The PDK used here is IHP SG13G2 with a modified .lib file: the timing, capacitance and power values were changed, while the .lef, .gds and wire RC files are unchanged. All results below are for the modified .lib, and differ from what the original PDK gives.

<file path="src/rtl/rr_arbiter8_if.sv">
// rr_arbiter8_if -- request/grant bundle between eight requesters and the
// round-robin arbiter.
//   req      [7:0] requester i asserts bit i while it wants the resource
//   done           one-cycle release pulse from the current owner
//   grant    [7:0] registered one-hot grant, zero when nobody owns it
//   grant_id [2:0] binary index of the current (or most recent) owner
//   busy           grant is non-zero
//   timeout        one-cycle pulse on a forced release by the hold limit
// master = requester side, slave = arbiter side.
interface rr_arbiter8_if;
  logic [7:0] req;
  logic       done;
  logic [7:0] grant;
  logic [2:0] grant_id;
  logic       busy;
  logic       timeout;

  modport master (output req, done, input grant, grant_id, busy, timeout);
  modport slave  (input req, done, output grant, grant_id, busy, timeout);
endinterface

</file>
<file path="src/rtl/rr_arbiter8.sv">
// rr_arbiter8 -- 8-way round-robin arbiter with hold limit.
//   clk   single clock, rising edge
//   rst   synchronous reset, active high
//   bus   rr_arbiter8_if.slave (req/done in, grant/grant_id/busy/timeout out)
// An owner keeps the grant until it pulses done, drops its req bit, or has
// held for HOLD_MAX cycles (0 = unlimited). Every release leaves at least one
// idle cycle and moves the priority pointer to the slot after the owner.
module rr_arbiter8 #(
  parameter int HOLD_MAX = 16
) (
  input  logic            clk,
  input  logic            rst,
  rr_arbiter8_if.slave    bus
);

  generate
    if (HOLD_MAX < 0 || HOLD_MAX > 31) begin : g_bad_hold_max
      $error("rr_arbiter8: HOLD_MAX must be in 0..31");
    end
  endgenerate

  // Counter value on the last cycle an owner may keep the grant.
  localparam logic [4:0] HOLD_LAST = 5'((HOLD_MAX == 0) ? 0 : HOLD_MAX - 1);

  typedef enum logic {IDLE = 1'b0, OWNED = 1'b1} state_t;

  state_t     r_state;
  logic [2:0] r_ptr;
  logic [4:0] r_cnt;
  logic [7:0] r_grant;
  logic [2:0] r_grant_id;
  logic       r_busy;
  logic       r_timeout;

  logic       w_found;
  logic [2:0] w_winner;
  logic       w_own_req;
  logic       w_tmo;

  // First set req bit searching ptr, ptr+1, ... ; 3-bit add wraps 7 -> 0.
  always_comb begin
    w_found  = 1'b0;
    w_winner = r_ptr;
    for (int i = 0; i < 8; i++) begin
      if (!w_found && bus.req[r_ptr + 3'(i)]) begin
        w_found  = 1'b1;
        w_winner = r_ptr + 3'(i);
      end
    end
  end

  assign w_own_req = bus.req[r_grant_id];

  // Forced release only when nothing else would release this cycle, so a
  // coinciding done (or dropped req) is a normal release without the pulse.
  assign w_tmo = (HOLD_MAX != 0) && (r_cnt == HOLD_LAST) && !bus.done && w_own_req;

  always_ff @(posedge clk) begin
    if (rst) begin
      r_state    <= IDLE;
      r_ptr      <= 3'd0;
      r_cnt      <= 5'd0;
      r_grant    <= 8'h00;
      r_grant_id <= 3'd0;
      r_busy     <= 1'b0;
      r_timeout  <= 1'b0;
    end else begin
      case (r_state)
        IDLE: begin
          r_timeout <= 1'b0;
          // done is meaningless without an owner and is not looked at here.
          if (w_found) begin
            r_state    <= OWNED;
            r_grant    <= 8'h01 << w_winner;
            r_grant_id <= w_winner;
            r_busy     <= 1'b1;
            r_cnt      <= 5'd0;
          end
        end
        OWNED: begin
          if (bus.done || !w_own_req || w_tmo) begin
            r_state   <= IDLE;
            r_grant   <= 8'h00;
            r_busy    <= 1'b0;
            r_ptr     <= r_grant_id + 3'd1;
            r_timeout <= w_tmo;
          end else begin
            r_cnt     <= r_cnt + 5'd1;
            r_timeout <= 1'b0;
          end
        end
        default: r_state <= IDLE;
      endcase
    end
  end

  assign bus.grant    = r_grant;
  assign bus.grant_id = r_grant_id;
  assign bus.busy     = r_busy;
  assign bus.timeout  = r_timeout;

endmodule

</file>
<file path="src/flat_wrapper.sv">
// flat-port wrapper written by rule: the top's interface ports become plain ports
module rr_arbiter8_flat 
#(
  parameter int HOLD_MAX = 16
)
  (clk, rst, bus_req, bus_done, bus_grant, bus_grant_id, bus_busy, bus_timeout);
  rr_arbiter8_if bus_i ();
  input  logic clk;
  input  logic rst;
  input wire logic [$bits(bus_i.req)-1:0] bus_req;
  input wire logic [$bits(bus_i.done)-1:0] bus_done;
  output wire logic [$bits(bus_i.grant)-1:0] bus_grant;
  output wire logic [$bits(bus_i.grant_id)-1:0] bus_grant_id;
  output wire logic [$bits(bus_i.busy)-1:0] bus_busy;
  output wire logic [$bits(bus_i.timeout)-1:0] bus_timeout;
  assign bus_i.req = bus_req;
  assign bus_i.done = bus_done;
  assign bus_grant = bus_i.grant;
  assign bus_grant_id = bus_i.grant_id;
  assign bus_busy = bus_i.busy;
  assign bus_timeout = bus_i.timeout;
  rr_arbiter8 #(.HOLD_MAX(HOLD_MAX)) u_core (.clk(clk), .rst(rst), .bus(bus_i));
endmodule
</file>
<file path="config.mk">
export PLATFORM = ihp-sg13g2
export DESIGN_NAME = rr_arbiter8_flat
export DESIGN_NICKNAME = d
export VERILOG_FILES = /design/src/rtl/rr_arbiter8_if.sv /design/src/rtl/rr_arbiter8.sv /design/src/flat_wrapper.sv
export SDC_FILE = /design/constraint.sdc
export NUM_CORES = 1
export LEC_CHECK = 0
export BUFFER_PORTS_ARGS = -buffer_cell sg13g2_buf_4
export CORE_MARGIN = 24
export CORE_UTILIZATION = 55
export DETAILED_ROUTE_END_ITERATION = 6
export LIB_FILES = /design/modified/sg13g2_stdcell_typ_1p20V_25C.lib
export PLACE_DENSITY_LB_ADDON = 0.08
export SLEW_MARGIN = 10
export SYNTH_ARGS = -nofsm -noshare
export SYNTH_HDL_FRONTEND = slang
export SYNTH_SLANG_ARGS = --single-unit
</file>
<file path="constraint.sdc">
create_clock -name clk -period 2.4 [get_ports clk]
set_input_delay 0.48 -clock clk [delete_from_list [all_inputs] [get_ports clk]]
set_output_delay 0.48 -clock clk [all_outputs]
set_load 0.05 [all_outputs]
</file>
<file path="ihp-sg13g2_excerpts/config.mk">
# Excerpt of ihp-sg13g2/config.mk
# A value set with ?= is a default, which the design's own settings replace.
export DONT_USE_CELLS += \
sg13g2_lgcp_1 \
sg13g2_sighold \
sg13g2_slgcp_1 \
sg13g2_dfrbp_2
export CORE_MARGIN ?= 17.5
export PLACE_DENSITY ?= 0.65
export MIN_ROUTING_LAYER    ?= Metal2
export MAX_ROUTING_LAYER    ?= Metal5
</file>
<file path="ihp-sg13g2_excerpts/tech.lef">
# Excerpt of ihp-sg13g2/lef/sg13g2_tech.lef
LAYER Metal1
  TYPE ROUTING ;
  DIRECTION HORIZONTAL ;
  PITCH 0.42 ;
  WIDTH 0.16 ;
END Metal1
LAYER Metal2
  TYPE ROUTING ;
  DIRECTION VERTICAL ;
  PITCH 0.48 ;
  WIDTH 0.20 ;
END Metal2
LAYER Metal3
  TYPE ROUTING ;
  DIRECTION HORIZONTAL ;
  PITCH 0.42 ;
  WIDTH 0.20 ;
END Metal3
LAYER Metal4
  TYPE ROUTING ;
  DIRECTION VERTICAL ;
  PITCH 0.48 ;
  WIDTH 0.20 ;
END Metal4
LAYER Metal5
  TYPE ROUTING ;
  DIRECTION HORIZONTAL ;
  PITCH 0.42 ;
  WIDTH 0.20 ;
END Metal5
# Excerpt of ihp-sg13g2/lef/sg13g2_stdcell.lef
SITE CoreSite
  CLASS CORE ;
  SIZE 0.48 BY 3.78 ;
END CoreSite
</file>
<file path="ihp-sg13g2_excerpts/setRC.tcl">
# Excerpt of ihp-sg13g2/setRC.tcl
# kohm/um and pF/um, for estimates until the routed wires are extracted.
set_layer_rc -layer Metal2 -resistance 2.53519E-03 -capacitance 1.69121E-04
set_layer_rc -layer Metal3 -resistance 1.54329E-03 -capacitance 1.82832E-04
set_layer_rc -layer Metal4 -resistance 6.31424E-04 -capacitance 1.66454E-04
set_layer_rc -layer Metal5 -resistance 6.84051E-04 -capacitance 8.57431E-05
set_wire_rc -signal -resistance 2.07259E-03 -capacitance 1.73072E-04
set_wire_rc -clock -resistance 2.48603E-03 -capacitance 1.44812E-04
</file>
<file path="ihp-sg13g2_excerpts/modified/cells.lib">
/* Modified .lib (not the original IHP SG13G2 values) */
/* An excerpt, not the whole library; the values are the modified ones that the flow read. It holds,
   for a selection of cell families, the type with the most total area after synthesis. It also
   covers part of the worst setup path after synthesis. Some of that path's arcs have their delay
   table, with only the index points near the path's slews and loads. Of an arc's conditions, only
   those that set its delay on the path are kept. Further tables are examples, with their first few
   index points only. Everything else is left out. */
/* /design/modified/sg13g2_stdcell_typ_1p20V_25C.lib (modified) */
library (sg13g2_stdcell_typ_1p20V_25C) {
  delay_model : table_lookup;
  capacitive_load_unit (1,pf);
  leakage_power_unit : "1pW";
  time_unit : "1ns";
  voltage_unit : "1V";
  nom_voltage : 1.2;
  power_lut_template (POWER_7x7ds1) {
    variable_1 : input_transition_time;
    variable_2 : total_output_net_capacitance;
  }
  lu_table_template (TIMING_DELAY_7x7ds1) {
    variable_1 : input_net_transition;
    variable_2 : total_output_net_capacitance;
  }
  power_lut_template (passive_POWER_7x1ds1) {
    variable_1 : input_transition_time;
  }
  cell (sg13g2_a21o_2) {
    area : 14.5152;
    pin (X) {
      direction : "output";
      function : "((A1*A2)+B1)";
      max_capacitance : 0.6;
      timing () {
        related_pin : "B1";
        timing_sense : positive_unate;
        timing_type : combinational;
        when : "(A1 * !A2)";
        cell_fall (TIMING_DELAY_7x7ds1) {
          index_1 ("0.0186, 0.0966");
          index_2 ("0.001, 0.0468, 0.078");
          values ( \
            "0.0995381, 0.165968, 0.198239", \
            "0.128949, 0.195664, 0.228136" \
          );
        }
      }
    }
    pin (A1) {
      direction : "input";
      capacitance : 0.00382632;
    }
    pin (A2) {
      direction : "input";
      capacitance : 0.00381794;
    }
    pin (B1) {
      direction : "input";
      capacitance : 0.00362806;
    }
  }
  cell (sg13g2_a21oi_1) {
    area : 9.072;
    cell_leakage_power : 88.1473;
    pin (Y) {
      direction : "output";
      function : "!((A1*A2)+B1)";
      max_capacitance : 0.3;
    }
    pin (A1) {
      direction : "input";
      capacitance : 0.00397837;
    }
    pin (A2) {
      direction : "input";
      capacitance : 0.00402533;
    }
    pin (B1) {
      direction : "input";
      capacitance : 0.00379934;
    }
  }
  cell (sg13g2_and2_1) {
    area : 9.072;
    cell_leakage_power : 127.977;
    pin (X) {
      direction : "output";
      function : "(A*B)";
      max_capacitance : 0.3;
    }
    pin (A) {
      direction : "input";
      capacitance : 0.00259341;
    }
    pin (B) {
      direction : "input";
      capacitance : 0.00258684;
    }
  }
  cell (sg13g2_and3_1) {
    area : 12.7008;
    pin (X) {
      direction : "output";
      function : "(A*B*C)";
      max_capacitance : 0.3;
      timing () {
        related_pin : "C";
        timing_sense : positive_unate;
        timing_type : combinational;
        cell_fall (TIMING_DELAY_7x7ds1) {
          index_1 ("0.0186, 0.0966, 0.174");
          index_2 ("0.001, 0.0234");
          values ( \
            "0.0850235, 0.157204", \
            "0.132346, 0.20541", \
            "0.164417, 0.239171" \
          );
        }
      }
    }
    pin (A) {
      direction : "input";
      capacitance : 0.00258643;
    }
    pin (B) {
      direction : "input";
      capacitance : 0.0025647;
    }
    pin (C) {
      direction : "input";
      capacitance : 0.00257293;
    }
  }
  cell (sg13g2_buf_4) {
    area : 14.5152;
    pin (X) {
      direction : "output";
      function : "A";
      max_capacitance : 1.2;
      timing () {
        related_pin : "A";
        timing_sense : positive_unate;
        timing_type : combinational;
        cell_fall (TIMING_DELAY_7x7ds1) {
          index_1 ("0.0186, 0.0966, 0.174");
          index_2 ("0.001, 0.0936");
          values ( \
            "0.0418379, 0.0848528", \
            "0.0668962, 0.110587", \
            "0.0834317, 0.12852" \
          );
        }
      }
    }
    pin (A) {
      direction : "input";
      capacitance : 0.00355406;
    }
  }
  cell (sg13g2_buf_8) {
    area : 23.5872;
    cell_leakage_power : 699.617;
    pin (X) {
      direction : "output";
      function : "A";
      max_capacitance : 2.4;
    }
    pin (A) {
      direction : "input";
      capacitance : 0.00822315;
    }
  }
  cell (sg13g2_dfrbpq_1) {
    area : 48.9888;
    cell_leakage_power : 377.782;
    pin (Q) {
      direction : "output";
      function : "IQ";
      max_capacitance : 0.3;
      timing () {
        related_pin : "CLK";
        timing_sense : non_unate;
        timing_type : rising_edge;
        cell_rise (TIMING_DELAY_7x7ds1) {
          index_1 ("0.0186, 0.0966, 0.174");
          index_2 ("0.001, 0.0234, 0.039");
          values ( \
            "0.135991, 0.192754, 0.230439", \
            "0.168678, 0.225941, 0.263727", \
            "0.19101, 0.248168, 0.285944" \
          );
        }
      }
    }
    pin (CLK) {
      direction : "input";
      capacitance : 0.00340671;
      internal_power () {
        rise_power (passive_POWER_7x1ds1) {
          index_1 ("0.0186, 0.0966, 0.174");
          values ( \
            "0.0122619, 0.0118332, 0.0118625" \
          );
        }
      }
    }
    pin (D) {
      direction : "input";
      capacitance : 0.00174613;
    }
    pin (RESET_B) {
      direction : "input";
      capacitance : 0.00625659;
    }
    ff (IQ,IQN) {
      clear : "RESET_B'";
      clocked_on : "CLK";
      next_state : "D";
    }
  }
  cell (sg13g2_inv_1) {
    area : 5.4432;
    cell_leakage_power : 101.435;
    pin (Y) {
      direction : "output";
      function : "!(A)";
      max_capacitance : 0.3;
      timing () {
        related_pin : "A";
        timing_sense : negative_unate;
        timing_type : combinational;
        cell_rise (TIMING_DELAY_7x7ds1) {
          index_1 ("0.0186, 0.0966, 0.174");
          index_2 ("0.001, 0.0234, 0.039");
          values ( \
            "0.0203591, 0.0840479, 0.126856", \
            "0.0394351, 0.126105, 0.170619", \
            "0.0489647, 0.15942, 0.209125" \
          );
        }
      }
    }
    pin (A) {
      direction : "input";
      capacitance : 0.00318287;
    }
  }
  cell (sg13g2_mux4_1) {
    area : 38.1024;
    cell_leakage_power : 688.163;
    pin (X) {
      direction : "output";
      function : "(A0*(!S0*!S1))+(A1*(S0*!S1))+(A2*(!S0*S1))+(A3*(S0*S1))";
      max_capacitance : 0.3;
      timing () {
        related_pin : "A1";
        timing_sense : positive_unate;
        timing_type : combinational;
        cell_fall (TIMING_DELAY_7x7ds1) {
          index_1 ("0.0186, 0.0966, 0.174");
          index_2 ("0.001, 0.0234");
          values ( \
            "0.190905, 0.28476", \
            "0.226956, 0.32089", \
            "0.255697, 0.350321" \
          );
        }
      }
      internal_power () {
        related_pin : "S1";
        rise_power (POWER_7x7ds1) {
          index_1 ("0.0186, 0.0966");
          index_2 ("0.001, 0.0234, 0.039");
          values ( \
            "0.00825448, 0.00858659, 0.00863732", \
            "0.00858016, 0.00898242, 0.00900884" \
          );
        }
      }
    }
    pin (A0) {
      direction : "input";
      capacitance : 0.00311629;
    }
    pin (A1) {
      direction : "input";
      capacitance : 0.00309091;
    }
    pin (A2) {
      direction : "input";
      capacitance : 0.00311478;
    }
    pin (A3) {
      direction : "input";
      capacitance : 0.00318395;
    }
    pin (S0) {
      direction : "input";
      capacitance : 0.00923863;
    }
    pin (S1) {
      direction : "input";
      capacitance : 0.00562022;
    }
  }
  cell (sg13g2_nand2_1) {
    area : 7.2576;
    cell_leakage_power : 115.369;
    pin (Y) {
      direction : "output";
      function : "!(A*B)";
      max_capacitance : 0.3;
    }
    pin (A) {
      direction : "input";
      capacitance : 0.00343426;
    }
    pin (B) {
      direction : "input";
      capacitance : 0.00354396;
    }
  }
  cell (sg13g2_nand3_1) {
    area : 9.072;
    pin (Y) {
      direction : "output";
      function : "!(A*B*C)";
      max_capacitance : 0.3;
      timing () {
        related_pin : "C";
        timing_sense : negative_unate;
        timing_type : combinational;
        cell_fall (TIMING_DELAY_7x7ds1) {
          index_1 ("0.174, 0.3294, 0.6408");
          index_2 ("0.001, 0.0234, 0.039");
          values ( \
            "0.120866, 0.302721, 0.417259", \
            "0.149131, 0.357469, 0.478605", \
            "0.186012, 0.448148, 0.583739" \
          );
        }
      }
    }
    pin (A) {
      direction : "input";
      capacitance : 0.00342693;
    }
    pin (B) {
      direction : "input";
      capacitance : 0.00358129;
    }
    pin (C) {
      direction : "input";
      capacitance : 0.00354521;
    }
  }
  cell (sg13g2_nor2_1) {
    area : 7.2576;
    cell_leakage_power : 97.0205;
    pin (Y) {
      direction : "output";
      function : "!(A+B)";
      max_capacitance : 0.3;
    }
    pin (A) {
      direction : "input";
      capacitance : 0.0031319;
    }
    pin (B) {
      direction : "input";
      capacitance : 0.00300663;
    }
  }
  cell (sg13g2_nor4_2) {
    area : 21.7728;
    pin (Y) {
      direction : "output";
      function : "!(A+B+C+D)";
      max_capacitance : 0.6;
      timing () {
        related_pin : "A";
        timing_sense : negative_unate;
        timing_type : combinational;
        cell_rise (TIMING_DELAY_7x7ds1) {
          index_1 ("0.0186, 0.0966");
          index_2 ("0.001, 0.0468, 0.078");
          values ( \
            "0.127885, 0.444031, 0.656068", \
            "0.157159, 0.473938, 0.686736" \
          );
        }
      }
    }
    pin (A) {
      direction : "input";
      capacitance : 0.00593165;
    }
    pin (B) {
      direction : "input";
      capacitance : 0.00588867;
    }
    pin (C) {
      direction : "input";
      capacitance : 0.00584222;
    }
    pin (D) {
      direction : "input";
      capacitance : 0.00569999;
    }
  }
  cell (sg13g2_o21ai_1) {
    area : 9.072;
    cell_leakage_power : 125.374;
    pin (Y) {
      direction : "output";
      function : "!((A1+A2)*B1)";
      max_capacitance : 0.3;
      timing () {
        related_pin : "A2";
        timing_sense : negative_unate;
        timing_type : combinational;
        cell_rise (TIMING_DELAY_7x7ds1) {
          index_1 ("0.0966, 0.174, 0.3294");
          index_2 ("0.001, 0.0234");
          values ( \
            "0.0817446, 0.234353", \
            "0.100944, 0.266719", \
            "0.128643, 0.326888" \
          );
        }
      }
      internal_power () {
        related_pin : "B1";
        rise_power (POWER_7x7ds1) {
          index_1 ("0.0186, 0.0966, 0.174");
          index_2 ("0.001, 0.0234");
          values ( \
            "0.0025029, 0.00326191", \
            "0.00227624, 0.00291308", \
            "0.00249538, 0.00269929" \
          );
        }
      }
    }
    pin (A1) {
      direction : "input";
      capacitance : 0.0043493;
    }
    pin (A2) {
      direction : "input";
      capacitance : 0.00430937;
    }
    pin (B1) {
      direction : "input";
      capacitance : 0.00414042;
    }
  }
  cell (sg13g2_or4_2) {
    area : 16.3296;
    cell_leakage_power : 212.606;
    pin (X) {
      direction : "output";
      function : "(A+B+C+D)";
      max_capacitance : 0.6;
      timing () {
        related_pin : "A";
        timing_sense : positive_unate;
        timing_type : combinational;
        cell_rise (TIMING_DELAY_7x7ds1) {
          index_1 ("0.0186, 0.0966, 0.174");
          index_2 ("0.001, 0.0468, 0.078");
          values ( \
            "0.0567319, 0.111936, 0.144316", \
            "0.0898623, 0.145249, 0.177602", \
            "0.11398, 0.170681, 0.202825" \
          );
        }
      }
    }
    pin (A) {
      direction : "input";
      capacitance : 0.002722;
    }
    pin (B) {
      direction : "input";
      capacitance : 0.00264484;
    }
    pin (C) {
      direction : "input";
      capacitance : 0.00261131;
    }
    pin (D) {
      direction : "input";
      capacitance : 0.00252074;
    }
  }
  cell (sg13g2_tiehi) {
    area : 7.2576;
    cell_leakage_power : 91.1638;
    pin (L_HI) {
      direction : "output";
      function : "1";
    }
  }
  cell (sg13g2_xnor2_1) {
    area : 14.5152;
    cell_leakage_power : 206.453;
    pin (Y) {
      direction : "output";
      function : "!(A^B)";
      max_capacitance : 0.3;
      timing () {
        related_pin : "A";
        timing_sense : non_unate;
        timing_type : combinational;
        cell_rise (TIMING_DELAY_7x7ds1) {
          index_1 ("0.0186, 0.0966");
          index_2 ("0.001, 0.0234, 0.039");
          values ( \
            "0.0571159, 0.195736, 0.290164", \
            "0.0860347, 0.229512, 0.324323" \
          );
        }
      }
    }
    pin (A) {
      direction : "input";
      capacitance : 0.00562179;
    }
    pin (B) {
      direction : "input";
      capacitance : 0.00508831;
    }
  }
}
</file>
Results with the modified .lib:
-- After elaboration in Yosys (flattened, before gate mapping)
Cells that the tools add are included.
W data, S select, Z words.
- add/subtract/negate cells: 9
- shifts and indexed selects: 1
- magnitude comparators: 9
- muxes and demuxes: 47
- reduce and logical (&&, ||, !) cells: 24
- eq/ne operators: 4
- bitwise logic cells: 1
- operators by type and width (cell ; number):
    $lt A3 B4 Y1 const B ; 9
    $bmux W1 S3 ; 9
    $mux W1 ; 22
    $mux W3 ; 7
    $mux W8 ; 2
    $pmux W8 S2 ; 1
    $add A3 B3 Y3 const B ; 4
    $mux W5 ; 2
    $pmux W5 S2 ; 1
    $logic_and A1 B1 Y1 ; 9
    $logic_not A1 Y1 ; 9
    $reduce_and A2 Y1 ; 4
    $shl A1 B3 Y8 const A ; 1
    $add A3 B1 Y3 const B ; 2
    $add A3 B2 Y3 const B ; 2
    $pmux W1 S2 ; 3
    $add A5 B1 Y5 const B ; 1
    $eq A5 B4 Y1 const B ; 1
    $ne A2 B2 Y1 const B ; 2
    $logic_or A1 B1 Y1 ; 2
    $ne A2 B1 Y1 const B ; 1
    $not A1 Y1 ; 1
- logic and storage cells: 102
- bits in registers: 22
- input port bits: 11
- output and inout port bits: 13

-- Depth between registers and ports, before layout
- word-level depth: 27
- depth in mapped cells: 12
- mapped depth without buffers: 8

-- Least setup slack after synthesis
Ideal clock, no wire load.
- path type: input-to-reg
- from: in bus_req[5]
- to: reg u_core.r_grant[4], in the netlist u_core.bus.grant[4]
- stages: 9
- data required time: 2.281 ns
- path slack: 0.285 ns
- arrival time: 1.996 ns
- cells stage by stage: buf_4 > mux4_1 > and3_1 > a21o_2 > nor4_2 > nand3_1 > nand3_1 > nand4_1 > o21ai_1
- longest elaborated chain between the ends: 27
- elaborated cells on any way between the ends: 57
- classes of those cells: 2 x eq/ne; 1 x shift; 35 x mux; 19 x reduce/logical
- ends and longest elaborated chain (item ; RTL line ; source):
    from (decl) ; flat_wrapper.sv:10 ; input wire logic [$bits(bus_i.req)-1:0] bus_req;
    $bmux W1 S3 ; rr_arbiter8.sv:45 ; if (!w_found && bus.req[r_ptr + 3'(i)]) begin
    $mux W1 (implied by the code) ; rr_arbiter8.sv:45 ;
    $mux W1 ; rr_arbiter8.sv:45 ;
    $logic_not A1 Y1 ; rr_arbiter8.sv:45 ;
    $logic_and A1 B1 Y1 ; rr_arbiter8.sv:45 ;
    $mux W1 ; rr_arbiter8.sv:45 ;
    $logic_not A1 Y1 ; rr_arbiter8.sv:45 ;
    $logic_and A1 B1 Y1 ; rr_arbiter8.sv:45 ;
    (+11 left out) ; -- ;
    $logic_and A1 B1 Y1 ; rr_arbiter8.sv:45 ;
    $mux W1 ; rr_arbiter8.sv:45 ;
    $logic_not A1 Y1 ; rr_arbiter8.sv:45 ;
    $logic_and A1 B1 Y1 ; rr_arbiter8.sv:45 ;
    $mux W3 ; rr_arbiter8.sv:45 ;
    $shl A1 B3 Y8 ; rr_arbiter8.sv:74 ; r_grant <= 8'h01 << w_winner;
    $mux W8 ; rr_arbiter8.sv:72 ; if (w_found) begin
    $pmux W8 S2 ; rr_arbiter8.sv:68 ; case (r_state)
    to (signal assigned) ; rr_arbiter8.sv:74 ;
    to (decl) ; rr_arbiter8.sv:30 ; logic [7:0] r_grant;
Parallel ways exist; a longest one is shown, timed or not. The select of a mux whose other input is x is not followed.
A chain may end at the register's enable or synchronous reset.

-- Worst setup path after layout
- from: in bus_req[1]
- to: reg u_core.r_grant[6], in the netlist u_core.bus.grant[6]
The elaborated chain is that of the path after synthesis.

-- Use of the excerpt's cells after synthesis
- cells by type (cell ; number ; area (µm²)):
    dfrbpq_1 ; 22 ; 1077.8
    mux4_1 ; 10 ; 381.0
    o21ai_1 ; 26 ; 235.9
    buf_8 ; 8 ; 188.7
    nor2_1 ; 26 ; 188.7
    a21oi_1 ; 15 ; 136.1
    nand2_1 ; 13 ; 94.3
    and2_1 ; 10 ; 90.7
    buf_4 ; 5 ; 72.6
    xnor2_1 ; 5 ; 72.6
    inv_1 ; 12 ; 65.3
    nand3_1 ; 7 ; 63.5
    nor4_2 ; 2 ; 43.5
    and3_1 ; 3 ; 38.1
    or4_2 ; 1 ; 16.3
    a21o_2 ; 1 ; 14.5
    tiehi ; 1 ; 7.3
    types not in the excerpt (20) ; 93 ; 1086.6
    total ; 260 ; 3873.5

-- Cell delays on the worst setup path before layout
Ideal clock, no wire load.
- path type: input-to-reg
- arrival at the input port: 0.4800 ns
- arcs (cell ; timing arc ; transitions ; slew at the input (ns) ; output load (pF) ; arc delay (ns)):
    buf_4 ; A->X ; fall->fall ; 0.0000 ; 0.0316 ; 0.0500
    mux4_1 ; A1->X ; fall->fall ; 0.0255 ; 0.0092 ; 0.2282
    and3_1 ; C->X ; fall->fall ; 0.0676 ; 0.0062 ; 0.1316
    a21o_2 ; B1->X ; fall->fall ; 0.0400 ; 0.0155 ; 0.1286
    nor4_2 ; A->Y ; fall->rise ; 0.0424 ; 0.0236 ; 0.2929
    nand3_1 ; C->Y ; rise->fall ; 0.2966 ; 0.0034 ; 0.1649
    nand3_1 ; C->Y ; fall->rise ; 0.0947 ; 0.0112 ; 0.1164
    nand4_1 ; D->Y ; rise->fall ; 0.0929 ; 0.0164 ; 0.2811
    o21ai_1 ; A2->Y ; fall->rise ; 0.2598 ; 0.0017 ; 0.1223
- arrival time: 1.9960 ns
- data required time: 2.2806 ns
- path slack: 0.2847 ns

Results with the modified .lib:
==> metrics.cfg <==
[run_status]
status = finished clean

[setup_path]
rr_worst_depth = 12
crit_family = simple AND/OR/NAND/NOR gates
crit_buf_inv = 2
crit_top_cell = o21ai_1
cpMaxStageDelayCell = mux4_1
crit_type = primary input to register
path_max_fanout = 6
cp-end-kind = register
cp_num_cells = 10
cp-start-kind = primary input
critPathMaxStageDelay_ns = 0.30
worstPathCellList = buf_4 > buf_1 > mux2_1 > mux4_1 > nor3_1 > and3_1 > o21ai_1 > and3_1 > o21ai_1 > o21ai_1
cp.required_ns = 2.42
arrival_ns = 2.10

[power_and_ir_drop]
power_density_mw_per_mm2 = 345.2
vdd_drop_max_v = 0.006897
leakage_nw = 230.1

[clock_tree]
cts-root-buf = buf_4
clockBufferDepth = 2
cts.sinks = 22
cts_hold_buf = 0
htreeDepth = 2
clock_latency_ns = 0.12
cts_tree = built
cts_setup_buffers = 0
postCtsResizedCells = 0
numCtsBuffers = 5
clkTransAtPathRegs_ns = 0.03

[timing]
tightest_slew_ns = 0.3789
hold_viol = 0
setup_viol = 0
fin_crit_ns = 2.089
slew-limit-headroom_pct = 84.89
grt_setup_unrepaired = no
drv_fanout = 0
setup_tns_ns = 0
max_freq_ghz = 0.4788
final-max-slew-violation-count = 0
post-route-period-util_pct = 87.02
skew_ns = 0.002755

[finish]
n_fill_cell = 366
final_net_count = 328
syn_to_final_growth_pct = 10.96
final_cell_area_mm2 = 0.004298
drive_above_1_share_pct = 11.99
antenna_cells = 0

[yosys]
synth_warnings = 1
syn_inst = 260
syn_avg_cell_area_um2 = 14.90
ys_seq_area_share_pct = 27.82
ys.flop_type = dfrbpq_1
ys_types = 37
synth_top_area_share_pct = 27.82
synth_area_mm2 = 0.003874
synthTopCellsByArea = dfrbpq_1 (28%), mux4_1 (9.8%), o21ai_1 (6.1%)
synth_area_leader_cell = dfrbpq_1
ys_ff_latch = 22

[detailed_routing]
drtAntennaViolNets = 0
route.vias.total = 1952
wl_per_cell_um = 23.70
metal3WireLength_um = 3571
wl_metal4_um = 102
drt-metal2-wl_um = 3839
avgViaCountPerCell = 6.158
drc = 0
dr.pass1.iters = 4
drt_wl_total_um = 7513
drt_iter0_drc = 102

[placed_design]
gp_congestion = 0.4821
place_hpwl_um = 5953
io_buffers = 23
placed_cell_area_mm2 = 0.004197

[die]
io_pins = 24
start_util_pct = 58.43
coreArea_mm2 = 0.006630
dieArea_mm2 = 0.01740
rows = 21
die_w_um = 131.9
chipHeight_um = 131.9
taps = 0

[global_route]
gr-total-overflow = 0
grt_pass1_wl_um = 12130
track_usage_pct = 5.966
grt_pass1_vias = 1978
grt_max_degree = 9
antenna_found_initial = 0

[flow_run]
cap_violations = 0

[worst_hold_path]
hold_path_depth = 1
hold_path.class = register to register

## through the flow
| stage | power [mW] | setup WS, ns | hold WS, ns | cells | util (%) |
|---|---|---|---|---|---|
| after global placement | 1.253 | 0.2510 | 0.2466 | 310 | 63.30 |
| after floorplan | 1.144 | 0.2847 | 0.2305 | 281 | - |
| final | 1.484 | 0.3115 | 0.2624 | 317 | 64.83 |
| after detailed placement | 1.256 | 0.2146 | 0.2501 | 310 | 63.30 |
| after global routing | 1.558 | 0.2075 | 0.2819 | 317 | 64.83 |
| after CTS | 1.486 | 0.3416 | 0.2616 | 317 | 64.83 |
## worst paths after layout
check | startpoint | end | slack [ns]
worst min register to register | u_core.r_cnt[4] | u_core.bus.timeout | 0.26
worst max-delay path | bus_req[1] | u_core.bus.grant[6] | 0.31
worst max register to register | u_core.r_ptr[2] | u_core.bus.grant[6] | 0.34
worst min-delay path | u_core.r_cnt[4] | u_core.bus.timeout | 0.26
## layer usage
layer | track usage [%] | up-vias | share of wire, %
Metal1 | - | 1049 | -
Metal2 | 14.10 | 871 | 51
Metal3 | 10.18 | 32 | 48
Metal4 | 0 | 0 | 1.4
Metal5 | 0 | - | 0
## where the power goes
part,internal [mW],switching (mW),total [mW]
sequential,0.613,0.0358,0.649
combinational,0.281,0.327,0.608
clock,0.138,0.0884,0.227
## cell usage in the layout (no fill, tap or decap), drive strengths merged
master,count
buf,61
o21ai,26
nor2,26
dfrbpq,22
tiehi,22
a21oi,15
nand2,13
inv,12
mux2,11
nor3,11
nor4,11
mux4,10
nand2b,10
and2,10
nor2b,9
a21o,8
nand3,7
a22oi,6
nand4,5
xnor2,5
a221oi,5
and3,3
nand3b,3
or3,2
or2,2
or4,2
## sequential cells by signal, summed over array words and instances (netlist names)
register             flops
u_core.bus.grant         8
u_core.r_cnt             5
u_core.bus.grant_id      3
u_core.r_ptr             3
u_core.bus.busy          1
u_core.bus.timeout       1
u_core.r_state           1
## cell type report
type,count,area [um^2],share of cell area (%)
multi-input cells,200,2335,54.33
flip-flops and latches,22,1078,25.07
clock buffers,7,101.6,2.364
tie cells,22,159.7,3.715
repair buffers,54,558.8,13.00
inverters,12,65.32,1.520
## cell families after synthesis
kind of cell | after synthesis | share of synthesized area [%]
other | 1 | 0.1874
buffers and inverters | 37 | 11.71
AND/OR/NAND/NOR | 114 | 27.54
multiplexers | 21 | 15.04
flip-flops | 22 | 27.82
AO/OA/AOI/OAI | 60 | 15.83
XOR/XNOR | 5 | 1.874
## synth_stat cells, types with 2 or more instances
cell	instances
nand2b_1	10
dfrbpq_1	22
and3_1	3
nor2b_1	9
nor3_1	10
nor4_2	2
o21ai_1	26
nand3b_1	3
mux2_1	10
a221oi_1	5
a21oi_1	15
buf_4	5
nand2_1	13
a22oi_1	6
nor2_1	26
inv_1	12
nor4_1	9
and2_1	10
xnor2_1	5
nand4_1	5
buf_1	10
nand3_1	7
mux4_1	10
buf_8	8
a21o_1	7
Note: power is estimated with default switching activity, not from simulation.
